$ cat config.mk
export PLATFORM = asap7
export DESIGN_NAME = hd44780_nybbler_flat
export DESIGN_NICKNAME = d
export VERILOG_FILES = /design/src/rtl/hd44780_pkg.sv /design/src/rtl/hd44780_nybbler_if.sv /design/src/rtl/hd44780_delay_ctr.sv /design/src/rtl/hd44780_nybbler.sv /design/src/flat_wrapper.sv
export SDC_FILE = /design/constraint.sdc
export NUM_CORES = 1
export LEC_CHECK = 0
export BUFFER_PORTS_ARGS = -buffer_cell BUFx2_ASAP7_75t_R
export CAP_MARGIN = 20
export CORE_ASPECT_RATIO = 1.4
export CORE_MARGIN = 1
export CORE_UTILIZATION = 40
export CORNER = TC
export CTS_CLUSTER_SIZE = 20
export DETAILED_ROUTE_END_ITERATION = 7
export PLACE_DENSITY = 0.64
export SYNTH_ARGS = -nofsm -noshare
export SYNTH_HDL_FRONTEND = slang
export SYNTH_HIERARCHICAL = 1
export SYNTH_MINIMUM_KEEP_SIZE = 0
export SYNTH_SLANG_ARGS = --single-unit
export TNS_END_PERCENT = 5
$ cat constraint.sdc
# times in ps, capacitances in fF
create_clock -name CLK_I -period 750 [get_ports CLK_I]
set_clock_uncertainty 20 [all_clocks]
set_input_delay 0 -clock CLK_I [delete_from_list [all_inputs] [get_ports CLK_I]]
set_output_delay 0 -clock CLK_I [all_outputs]
set_load 0.5 [all_outputs]
$ cat src/rtl/hd44780_pkg.sv
// Shared HD44780 definitions: transmit FSM encoding, default timing at the project clock,
// and the command opcodes the init/command sequencer issues.
package hd44780_pkg;

    typedef enum logic [2:0] {
        StIdle,
        StSetup,
        StEhigh,
        StHold,
        StGap,
        StExec,
        StAck
    } nyb_state_e;

    localparam int unsigned DEF_T_AS   = 2;
    localparam int unsigned DEF_T_PWEH = 12;
    localparam int unsigned DEF_T_H    = 2;
    localparam int unsigned DEF_T_GAP  = 48;
    localparam int unsigned DEF_T_EXEC = 1800;
    localparam int unsigned DEF_T_LONG = 73000;
    localparam int unsigned DEF_CNT_W  = 17;

    localparam logic [7:0] CMD_CLEAR        = 8'h01;
    localparam logic [7:0] CMD_HOME         = 8'h02;
    localparam logic [7:0] CMD_ENTRY_INC    = 8'h06;
    localparam logic [7:0] CMD_DISPLAY_ON   = 8'h0C;
    localparam logic [7:0] CMD_DISPLAY_OFF  = 8'h08;
    localparam logic [7:0] CMD_FUNC_4BIT_2L = 8'h28;
    localparam logic [7:0] CMD_SET_DDRAM    = 8'h80;
    // Sent with NYB_ONLY during power-on: wake-up (8-bit) and switch to 4-bit mode
    localparam logic [7:0] INIT_NYB_8BIT    = 8'h30;
    localparam logic [7:0] INIT_NYB_4BIT    = 8'h20;

endpackage

$ cat src/rtl/hd44780_nybbler_if.sv
// Request/acknowledge bus between the command sequencer (master) and the nybbler (slave).
interface hd44780_nybbler_if;

    logic       STB_I;
    logic [7:0] DAT_I;
    logic       RS_I;
    logic       NYB_ONLY_I;
    logic       LONG_I;
    logic       ACK_O;
    logic       BUSY_O;

    modport master (
        output STB_I, DAT_I, RS_I, NYB_ONLY_I, LONG_I,
        input  ACK_O, BUSY_O
    );

    modport slave (
        input  STB_I, DAT_I, RS_I, NYB_ONLY_I, LONG_I,
        output ACK_O, BUSY_O
    );

endinterface

$ cat src/rtl/hd44780_delay_ctr.sv
// Loadable down-counter that stops at zero; shared by the nybbler and the power-on sequencer.
module hd44780_delay_ctr #(
    parameter int unsigned CNT_W = 17
) (
    input  logic             CLK_I,
    input  logic             RST_I,
    input  logic             LOAD_I,
    input  logic [CNT_W-1:0] VAL_I,
    output logic             ZERO_O
);

    logic [CNT_W-1:0] cnt_q;
    logic [CNT_W-1:0] cnt_d;

    always_comb begin
        cnt_d = cnt_q;
        if (LOAD_I) begin
            cnt_d = VAL_I;
        end else if (cnt_q != '0) begin
            cnt_d = cnt_q - 1'b1;
        end
    end

    always_ff @(posedge CLK_I) begin
        if (RST_I) begin
            cnt_q <= '0;
        end else begin
            cnt_q <= cnt_d;
        end
    end

    assign ZERO_O = (cnt_q == '0);

endmodule

$ cat src/rtl/hd44780_nybbler.sv
// HD44780 4-bit bus transmit engine: splits a byte into nybbles and generates E strobes
// with setup, pulse, hold, inter-nybble gap and execution delays.
module hd44780_nybbler
    import hd44780_pkg::*;
#(
    parameter int unsigned T_AS   = DEF_T_AS,
    parameter int unsigned T_PWEH = DEF_T_PWEH,
    parameter int unsigned T_H    = DEF_T_H,
    parameter int unsigned T_GAP  = DEF_T_GAP,
    parameter int unsigned T_EXEC = DEF_T_EXEC,
    parameter int unsigned T_LONG = DEF_T_LONG,
    parameter int unsigned CNT_W  = DEF_CNT_W
) (
    input  logic                     CLK_I,
    input  logic                     RST_I,
    hd44780_nybbler_if.slave         bus,
    output logic                     LCD_RS,
    output logic                     LCD_RW,
    output logic                     LCD_E,
    output logic [3:0]               LCD_DB
);

    localparam int unsigned CNT_LIM = 1 << CNT_W;

    if (T_AS < 1 || T_PWEH < 1 || T_H < 1 || T_GAP < 1 || T_EXEC < 1 || T_LONG < 1 ||
        T_AS >= CNT_LIM || T_PWEH >= CNT_LIM || T_H >= CNT_LIM || T_GAP >= CNT_LIM ||
        T_EXEC >= CNT_LIM || T_LONG >= CNT_LIM) begin : g_bad_timing
        $error("hd44780_nybbler: timing parameter out of range for CNT_W");
    end

    nyb_state_e state_q, state_d;

    logic [7:0] byte_q, byte_d;
    logic       rs_q, rs_d;
    logic       nyb_only_q, nyb_only_d;
    logic       long_q, long_d;
    logic       hi_q, hi_d;

    logic       latch;
    logic       hi_clr;
    logic       cnt_zero;
    logic       cnt_load;
    logic [CNT_W-1:0] cnt_val;

    logic       ack_q, busy_q, lcd_e_q, lcd_rs_q;
    logic [3:0] lcd_db_q;
    logic [3:0] nyb_sel;

    always_comb begin
        state_d = state_q;
        latch   = 1'b0;
        hi_clr  = 1'b0;
        unique case (state_q)
            StIdle: begin
                if (bus.STB_I) begin
                    state_d = StSetup;
                    latch   = 1'b1;
                end
            end
            StSetup: if (cnt_zero) state_d = StEhigh;
            StEhigh: if (cnt_zero) state_d = StHold;
            StHold: begin
                if (cnt_zero) state_d = (hi_q && !nyb_only_q) ? StGap : StExec;
            end
            StGap: begin
                if (cnt_zero) begin
                    state_d = StSetup;
                    hi_clr  = 1'b1;
                end
            end
            StExec: if (cnt_zero) state_d = StAck;
            // A request present during ACK is taken immediately: back-to-back, no idle gap
            StAck: begin
                if (bus.STB_I) begin
                    state_d = StSetup;
                    latch   = 1'b1;
                end else begin
                    state_d = StIdle;
                end
            end
            default: state_d = StIdle;
        endcase
    end

    always_comb begin
        byte_d     = latch ? bus.DAT_I      : byte_q;
        rs_d       = latch ? bus.RS_I       : rs_q;
        nyb_only_d = latch ? bus.NYB_ONLY_I : nyb_only_q;
        long_d     = latch ? bus.LONG_I     : long_q;
        hi_d       = latch ? 1'b1 : (hi_clr ? 1'b0 : hi_q);
        nyb_sel    = hi_d ? byte_d[7:4] : byte_d[3:0];
    end

    // Every state entry reloads the counter with (duration - 1)
    always_comb begin
        cnt_load = (state_d != state_q);
        cnt_val  = '0;
        unique case (state_d)
            StSetup: cnt_val = CNT_W'(T_AS - 1);
            StEhigh: cnt_val = CNT_W'(T_PWEH - 1);
            StHold:  cnt_val = CNT_W'(T_H - 1);
            StGap:   cnt_val = CNT_W'(T_GAP - 1);
            StExec:  cnt_val = long_d ? CNT_W'(T_LONG - 1) : CNT_W'(T_EXEC - 1);
            default: cnt_val = '0;
        endcase
    end

    hd44780_delay_ctr #(
        .CNT_W (CNT_W)
    ) u_delay_ctr (
        .CLK_I  (CLK_I),
        .RST_I  (RST_I),
        .LOAD_I (cnt_load),
        .VAL_I  (cnt_val),
        .ZERO_O (cnt_zero)
    );

    always_ff @(posedge CLK_I) begin
        if (RST_I) begin
            state_q    <= StIdle;
            byte_q     <= '0;
            rs_q       <= 1'b0;
            nyb_only_q <= 1'b0;
            long_q     <= 1'b0;
            hi_q       <= 1'b0;
            ack_q      <= 1'b0;
            busy_q     <= 1'b0;
            lcd_e_q    <= 1'b0;
            lcd_rs_q   <= 1'b0;
            lcd_db_q   <= '0;
        end else begin
            state_q    <= state_d;
            byte_q     <= byte_d;
            rs_q       <= rs_d;
            nyb_only_q <= nyb_only_d;
            long_q     <= long_d;
            hi_q       <= hi_d;
            ack_q      <= (state_d == StAck);
            busy_q     <= (state_d != StIdle);
            lcd_e_q    <= (state_d == StEhigh);
            lcd_rs_q   <= (state_d == StIdle) ? 1'b0 : rs_d;
            lcd_db_q   <= (state_d == StIdle) ? 4'h0 : nyb_sel;
        end
    end

    assign bus.ACK_O  = ack_q;
    assign bus.BUSY_O = busy_q;
    assign LCD_E      = lcd_e_q;
    assign LCD_RS     = lcd_rs_q;
    assign LCD_DB     = lcd_db_q;
    assign LCD_RW     = 1'b0;

endmodule

$ cat src/flat_wrapper.sv
// flat-port wrapper written by rule: the top's interface ports become plain ports
module hd44780_nybbler_flat import hd44780_pkg::*;
#(
    parameter int unsigned T_AS   = DEF_T_AS,
    parameter int unsigned T_PWEH = DEF_T_PWEH,
    parameter int unsigned T_H    = DEF_T_H,
    parameter int unsigned T_GAP  = DEF_T_GAP,
    parameter int unsigned T_EXEC = DEF_T_EXEC,
    parameter int unsigned T_LONG = DEF_T_LONG,
    parameter int unsigned CNT_W  = DEF_CNT_W
)
  (CLK_I, RST_I, LCD_RS, LCD_RW, LCD_E, LCD_DB, bus_STB_I, bus_DAT_I, bus_RS_I, bus_NYB_ONLY_I, bus_LONG_I, bus_ACK_O, bus_BUSY_O);
  hd44780_nybbler_if bus_i ();
  input  logic CLK_I;
  input  logic RST_I;
  output logic LCD_RS;
  output logic LCD_RW;
  output logic LCD_E;
  output logic [3:0] LCD_DB;
  input wire logic [$bits(bus_i.STB_I)-1:0] bus_STB_I;
  input wire logic [$bits(bus_i.DAT_I)-1:0] bus_DAT_I;
  input wire logic [$bits(bus_i.RS_I)-1:0] bus_RS_I;
  input wire logic [$bits(bus_i.NYB_ONLY_I)-1:0] bus_NYB_ONLY_I;
  input wire logic [$bits(bus_i.LONG_I)-1:0] bus_LONG_I;
  output wire logic [$bits(bus_i.ACK_O)-1:0] bus_ACK_O;
  output wire logic [$bits(bus_i.BUSY_O)-1:0] bus_BUSY_O;
  assign bus_i.STB_I = bus_STB_I;
  assign bus_i.DAT_I = bus_DAT_I;
  assign bus_i.RS_I = bus_RS_I;
  assign bus_i.NYB_ONLY_I = bus_NYB_ONLY_I;
  assign bus_i.LONG_I = bus_LONG_I;
  assign bus_ACK_O = bus_i.ACK_O;
  assign bus_BUSY_O = bus_i.BUSY_O;
  hd44780_nybbler #(.T_AS(T_AS), .T_PWEH(T_PWEH), .T_H(T_H), .T_GAP(T_GAP), .T_EXEC(T_EXEC), .T_LONG(T_LONG), .CNT_W(CNT_W)) u_core (.CLK_I(CLK_I), .RST_I(RST_I), .bus(bus_i), .LCD_RS(LCD_RS), .LCD_RW(LCD_RW), .LCD_E(LCD_E), .LCD_DB(LCD_DB));
endmodule
Word-level counts from Yosys, hierarchy flattened
Cells that the tools add are included.
{ "word_totals": {"ff_bits": 40} }
{ "op_classes": {"addsub": 1, "eq_ne": 13, "n_mux": 23, "n_reduce_logical": 11} }
{ "op_table": {"columns": ["cell", "count"], "rows": [
  ["$pmux 17 s4", 1],
  ["$mux 17", 3],
  ["$pmux 3 s7", 1],
  ["$eq 3x3->1 const B", 6],
  ["$mux 3", 6],
  ["$logic_not 17->1", 1],
  ["$reduce_bool 17->1", 1],
  ["$sub 17x1->17 const B", 1],
  ["$eq 3x2->1 const B", 4],
  ["$mux 1", 10],
  ["$mux 8", 1],
  ["$eq 3x1->1 const B", 2],
  ["$logic_not 3->1", 2],
  ["$reduce_or 2->1", 3],
  ["$mux 4", 1],
  ["$ne 3x3->1", 1],
  ["$reduce_bool 3->1", 1],
  ["$reduce_bool 2->1", 1],
  ["$logic_and 1x1->1", 1],
  ["$logic_not 1->1", 1]
]} }

Depth between registers and ports, before layout
{ "logic_depth": {"word_depth": 9, "mapped_depth": 14, "ltp_nobuf": 12} }

By module
The synthesis kept the hierarchy.
{ "modules_own_cells": {"columns": ["mod", "instances", "cells_per_inst", "area_per_inst_um2", "seq_area_each_um2"], "rows": [
  ["hd44780_nybbler", 1, 140, 18.181, 6.707],
  ["hd44780_delay_ctr", 1, 119, 15.659, 4.957]
]} }

Worst setup path after synthesis
OpenSTA, ideal clock, no wires.
{ "synth_path": {"kind": "register -> register", "start": "register u_core.u_delay_ctr.cnt_q[3]", "end": "register u_core.u_delay_ctr.cnt_q[14]", "setup_time_ps": 21.5, "t_arrival_ps": 388.1, "t_required_ps": 708.5, "slack_ps": 320.4, "path_stages_with_launch": 15, "path_buffers": 2, "synth_period_minus_slack_ps": 429.6, "path_cell_list": "DFFHQNx1 AND4x1 AND3x2 AND2x4 BUFx6f INVx1 OA211x2 AO21x1 INVx1 INVx1 AND3x1 AND4x2 OR2x2 BUFx12f AOI211x1"} }
{ "synth_lines": {"columns": ["item", "line_no", "source"], "rows": [
  ["from (decl)", "hd44780_delay_ctr.sv:12", "logic [CNT_W-1:0] cnt_q;"],
  ["from (signal assigned)", "hd44780_delay_ctr.sv:28", "cnt_q <= cnt_d;"],
  ["$logic_not 17->1 *", "hd44780_delay_ctr.sv:32", "assign ZERO_O = (cnt_q == '0);"],
  ["named net u_core.cnt_zero", "hd44780_nybbler.sv:41", "logic cnt_zero;"],
  ["$mux 3, on equally long branches", null, null],
  ["$pmux 3 s7 *", "hd44780_nybbler.sv:53", "unique case (state_q)"],
  ["$ne 3x3->1 *", "hd44780_nybbler.sv:96", "cnt_load = (state_d != state_q);"],
  ["named net u_core.cnt_load", "hd44780_nybbler.sv:42", "logic cnt_load;"],
  ["$mux 17 / $reduce_bool 2->1 (equally long branches)", null, null]
]} }
The timed path passes the listed nets; every way through them passes the cells marked *. The select of a mux whose other input is x is not followed.
A chain may end at the register's enable or synchronous reset.

Final worst setup path
{ "layout_path": {"start": "register u_core.u_delay_ctr.cnt_q[0]", "end": "register u_core.u_delay_ctr.cnt_q[14]"} }
Same word-level chain as after synthesis.

==> impl_metrics.env <==
export IMPL_m2_usage_pct=11.3
export IMPL_slew_headroom_pct=65.9
export IMPL_grt_pass1_wl_microns=996
export IMPL_synth_area_sq_um=33.8
export IMPL_hold_depth=5
export IMPL_crit_arrival_ps=590
export IMPL_rsz0062_at_grt="false"
export IMPL_path_cells="AND4x1, AND3x2, AND2x4, INVx1, OA211x2, AO21x1, INVx1, BUFx3, INVx1, AND3x1, AND4x2, OR2x2, AOI211x1"
export IMPL_clockBufferDepth=2
export IMPL_final_max_slew_violation_count=0
export IMPL_maxCapViolCount=0
export IMPL_ctsHoldBuffers=42
export IMPL_ant_nets=0
export IMPL_vias=2336
export IMPL_ys_flop_type="DFFHQNx1"
export IMPL_p_sw_mw=0.123
export IMPL_die_area_sq_um=126
export IMPL_crit_cells=13
export IMPL_clkTransAtPathRegs_ps=26
export IMPL_use_m4_pct=1.91
export IMPL_clk_latency_ps=58
export IMPL_finalSetupViolCount=0
export IMPL_dp_hpwl_microns=413
export IMPL_finish_utilization_pct=49.3
export IMPL_grt_max_degree=30
export IMPL_yosysWarnings=34
export IMPL_cts_sinks=40
export IMPL_h_tree_depth=2
export IMPL_ys_ff_latch=40
export IMPL_drt_pass1_iter_count=3
export IMPL_seq_power_share_pct=31.6
export IMPL_worstPathMaxFanout=29
export IMPL_start_util_pct=40.6
export IMPL_final_nets=338
export IMPL_root_buffer="BUFx4"
export IMPL_yosysSeqAreaShare_pct=34.5
export IMPL_outcome="finished clean"
export IMPL_io_pins=23
export IMPL_coreArea_sq_um=83.4
export IMPL_fmax_mhz=1760
export IMPL_grt_overflow=0
export IMPL_period_share_pct=75.6
export IMPL_final_hold_viol_count=0
export IMPL_tns_ps=0
export IMPL_synthArstFlopShare_pct=0
export IMPL_detail_route_wl_per_cell_microns=1.46
export IMPL_critPathLaunchType="flop"
export IMPL_drt_vias_per_instance=5.77
export IMPL_leakagePower_nw=34.4
export IMPL_drcViolationCount=0
export IMPL_cts_resized_gates=0
export IMPL_peakVddDrop_mv=1.85
export IMPL_rows=40
export IMPL_cts_setup_buffers=0
export IMPL_grt_usage_pct=6.11
export IMPL_worst_path_buf_inv=4
export IMPL_dpl_cell_count=352
export IMPL_end_kind="flop"
export IMPL_required_ps=773
export IMPL_port_buffers=21
export IMPL_hp_class="in -> reg"
export IMPL_fill_cells=430
export IMPL_p_int_mw=0.221
export IMPL_p_per_area_mw_per_mm2=8370
export IMPL_grt_busiest_layer="M3"
export IMPL_p_sw_share_pct=35.7
export IMPL_cts_tree="built"
export IMPL_crit_family="simple AND/OR/NAND/NOR gates"
export IMPL_antennaDiodeCount=0
export IMPL_gr_usage_m3_pct=14.2
export IMPL_synth_distinct_cells=38
export IMPL_syn_to_final_growth_pct=21.5
export IMPL_final_cells=405
export IMPL_worstSetupPathType="reg -> reg"
export IMPL_tightestPinTransition_ps=109
export IMPL_cts_buffers=5
export IMPL_drive_above_1_share_pct=44.3
export IMPL_wl_microns=592
export IMPL_die_h_microns=12.9
export IMPL_ff2ff_path_depth=13
export IMPL_period_needed_ps=567
export IMPL_comb_power_share_pct=49.7
export IMPL_crit_top_cell="INVx1"
export IMPL_multi_input_area_sq_um=19.3
export IMPL_first_global_vias=2307
export IMPL_power_frac_clock_pct=18.6
export IMPL_synth_cells=259
export IMPL_die_width_microns=9.77
export IMPL_drtIter0Drc=52
export IMPL_crit_path_top_delay_cell="DFFHQNx1"
export IMPL_gp_congestion=0.546
export IMPL_cp_slowest_stage_delay_ps=70
export IMPL_avgSynthCellArea_sq_um=0.131
export IMPL_seq_area_sq_um=11.7
-- routing by layer --
layer	routed length, microns	part of all wire [%]	up-vias
M1	-	-	997
M2	212	36	1242
M3	331	56	82
M4	31	5.2	15
M5	17	2.9	0
M6	0	0	0
M7	0	0	-
-- state kept, by name, summed over array words and instances (netlist names) --
signal,count
u_core/long_q,1
u_core/byte_q,8
u_core/hi_q,1
u_core/LCD_E,1
u_core/nyb_only_q,1
u_core/bus.BUSY_O,1
u_core/rs_q,1
u_core/u_delay_ctr/cnt_q,17
u_core/LCD_DB,4
u_core/bus.ACK_O,1
u_core/state_q,3
u_core/LCD_RS,1
-- metrics by stage --
stage	power [mW]	hold slack, ps	cell area, sq um	worst slack (ps)
detailed placement	0.276	15.5	36.3	196
floorplan	0.269	-4.61	34.1	320
finish	0.344	1.91	41.1	183
global placement	0.276	15.0	36.3	200
CTS	0.344	0.313	40.9	193
global route	0.357	0.411	41.1	167
-- power by group through the flow --
stage	Clock (mW)	Combinational [mW]	Sequential, mW
after floorplan	0	0.161	0.108
after global placement	0	0.165	0.112
after detailed placement	0	0.165	0.111
after CTS	0.0647	0.171	0.109
after global routing	0.0667	0.180	0.110
final	0.0642	0.171	0.109
-- synthesized netlist by cell type (5+ instances only) --
| cell type | count | area share, % |
|---|---|---|
| DFFHQNx1 | 40 | 34 |
| NAND2x1 | 28 | 7.2 |
| INVx1 | 24 | 3.1 |
| OA21x2 | 16 | 4.8 |
| AO21x1 | 15 | 3.9 |
| AND3x1 | 12 | 3.1 |
| OA211x2 | 12 | 4.1 |
| AND2x2 | 10 | 2.6 |
| AOI21x1 | 10 | 3.4 |
| OR3x1 | 10 | 2.6 |
| NOR2x1 | 9 | 2.3 |
| BUFx2 | 7 | 1.5 |
| AND2x4 | 6 | 2.6 |
| AOI211x1 | 6 | 3.1 |
| NOR2x2 | 5 | 2.2 |
| NOR3x1 | 5 | 2.4 |
-- worst paths after layout --
kind,startpoint,to,slack [ps]
worst max-delay path,u_core/u_delay_ctr/cnt_q[0]$_SDFFE_PP0P_,u_core/u_delay_ctr/cnt_q[14]$_SDFFE_PP0P_,183
worst min-delay path,bus_DAT_I[3],u_core/byte_q[3]$_SDFF_PP0_,2
worst max register to register,u_core/u_delay_ctr/cnt_q[0]$_SDFFE_PP0P_,u_core/u_delay_ctr/cnt_q[14]$_SDFFE_PP0P_,183
worst min register to register,u_core/byte_q[0]$_SDFF_PP0_,u_core/LCD_DB[0]$_SDFF_PP0_,39
-- cells in the final DEF, fill, tap and decap left out, drive strengths merged, types with 10 or more instances in the layout --
master and instances:
BUF 75, DFFHQN 40, NAND2 28, INV 25, OA21 16, AND3 16, AND2 16, AO21 15
NOR2 14, OA211 12, OR3 10, AOI21 10
-- worst register-to-register path: cells and delay by family, from the launching register on --
kind / cells / stage delay (ps)
simple gates: 6 / 231
buf+inv: 4 / 143
compound gates: 3 / 89
flops: 1 / 70
-- logic make-up (layout without fill, tap and decap cells) --
kind of cell	Yosys count	in the layout	synth area share (%)
AND/OR/NAND/NOR	103	103	30.8
AO/OA/AOI/OAI	66	66	22.0
flip-flops	40	40	34.5
buffers and inverters	40	100	8.32
XOR/XNOR	9	9	4.31
other	1	7	0.129
-- cell type report --
type                    instances  share of cell area, %
repair buffers                 67                   11.9
clock buffers                   8                   3.65
flip-flops and latches         40                   28.4
multi-input cells             178                   47.0
well taps                      80                   5.67
inverters                      25                   2.69
tie cells                       7                  0.744
Power figures use the tool's default switching activity.
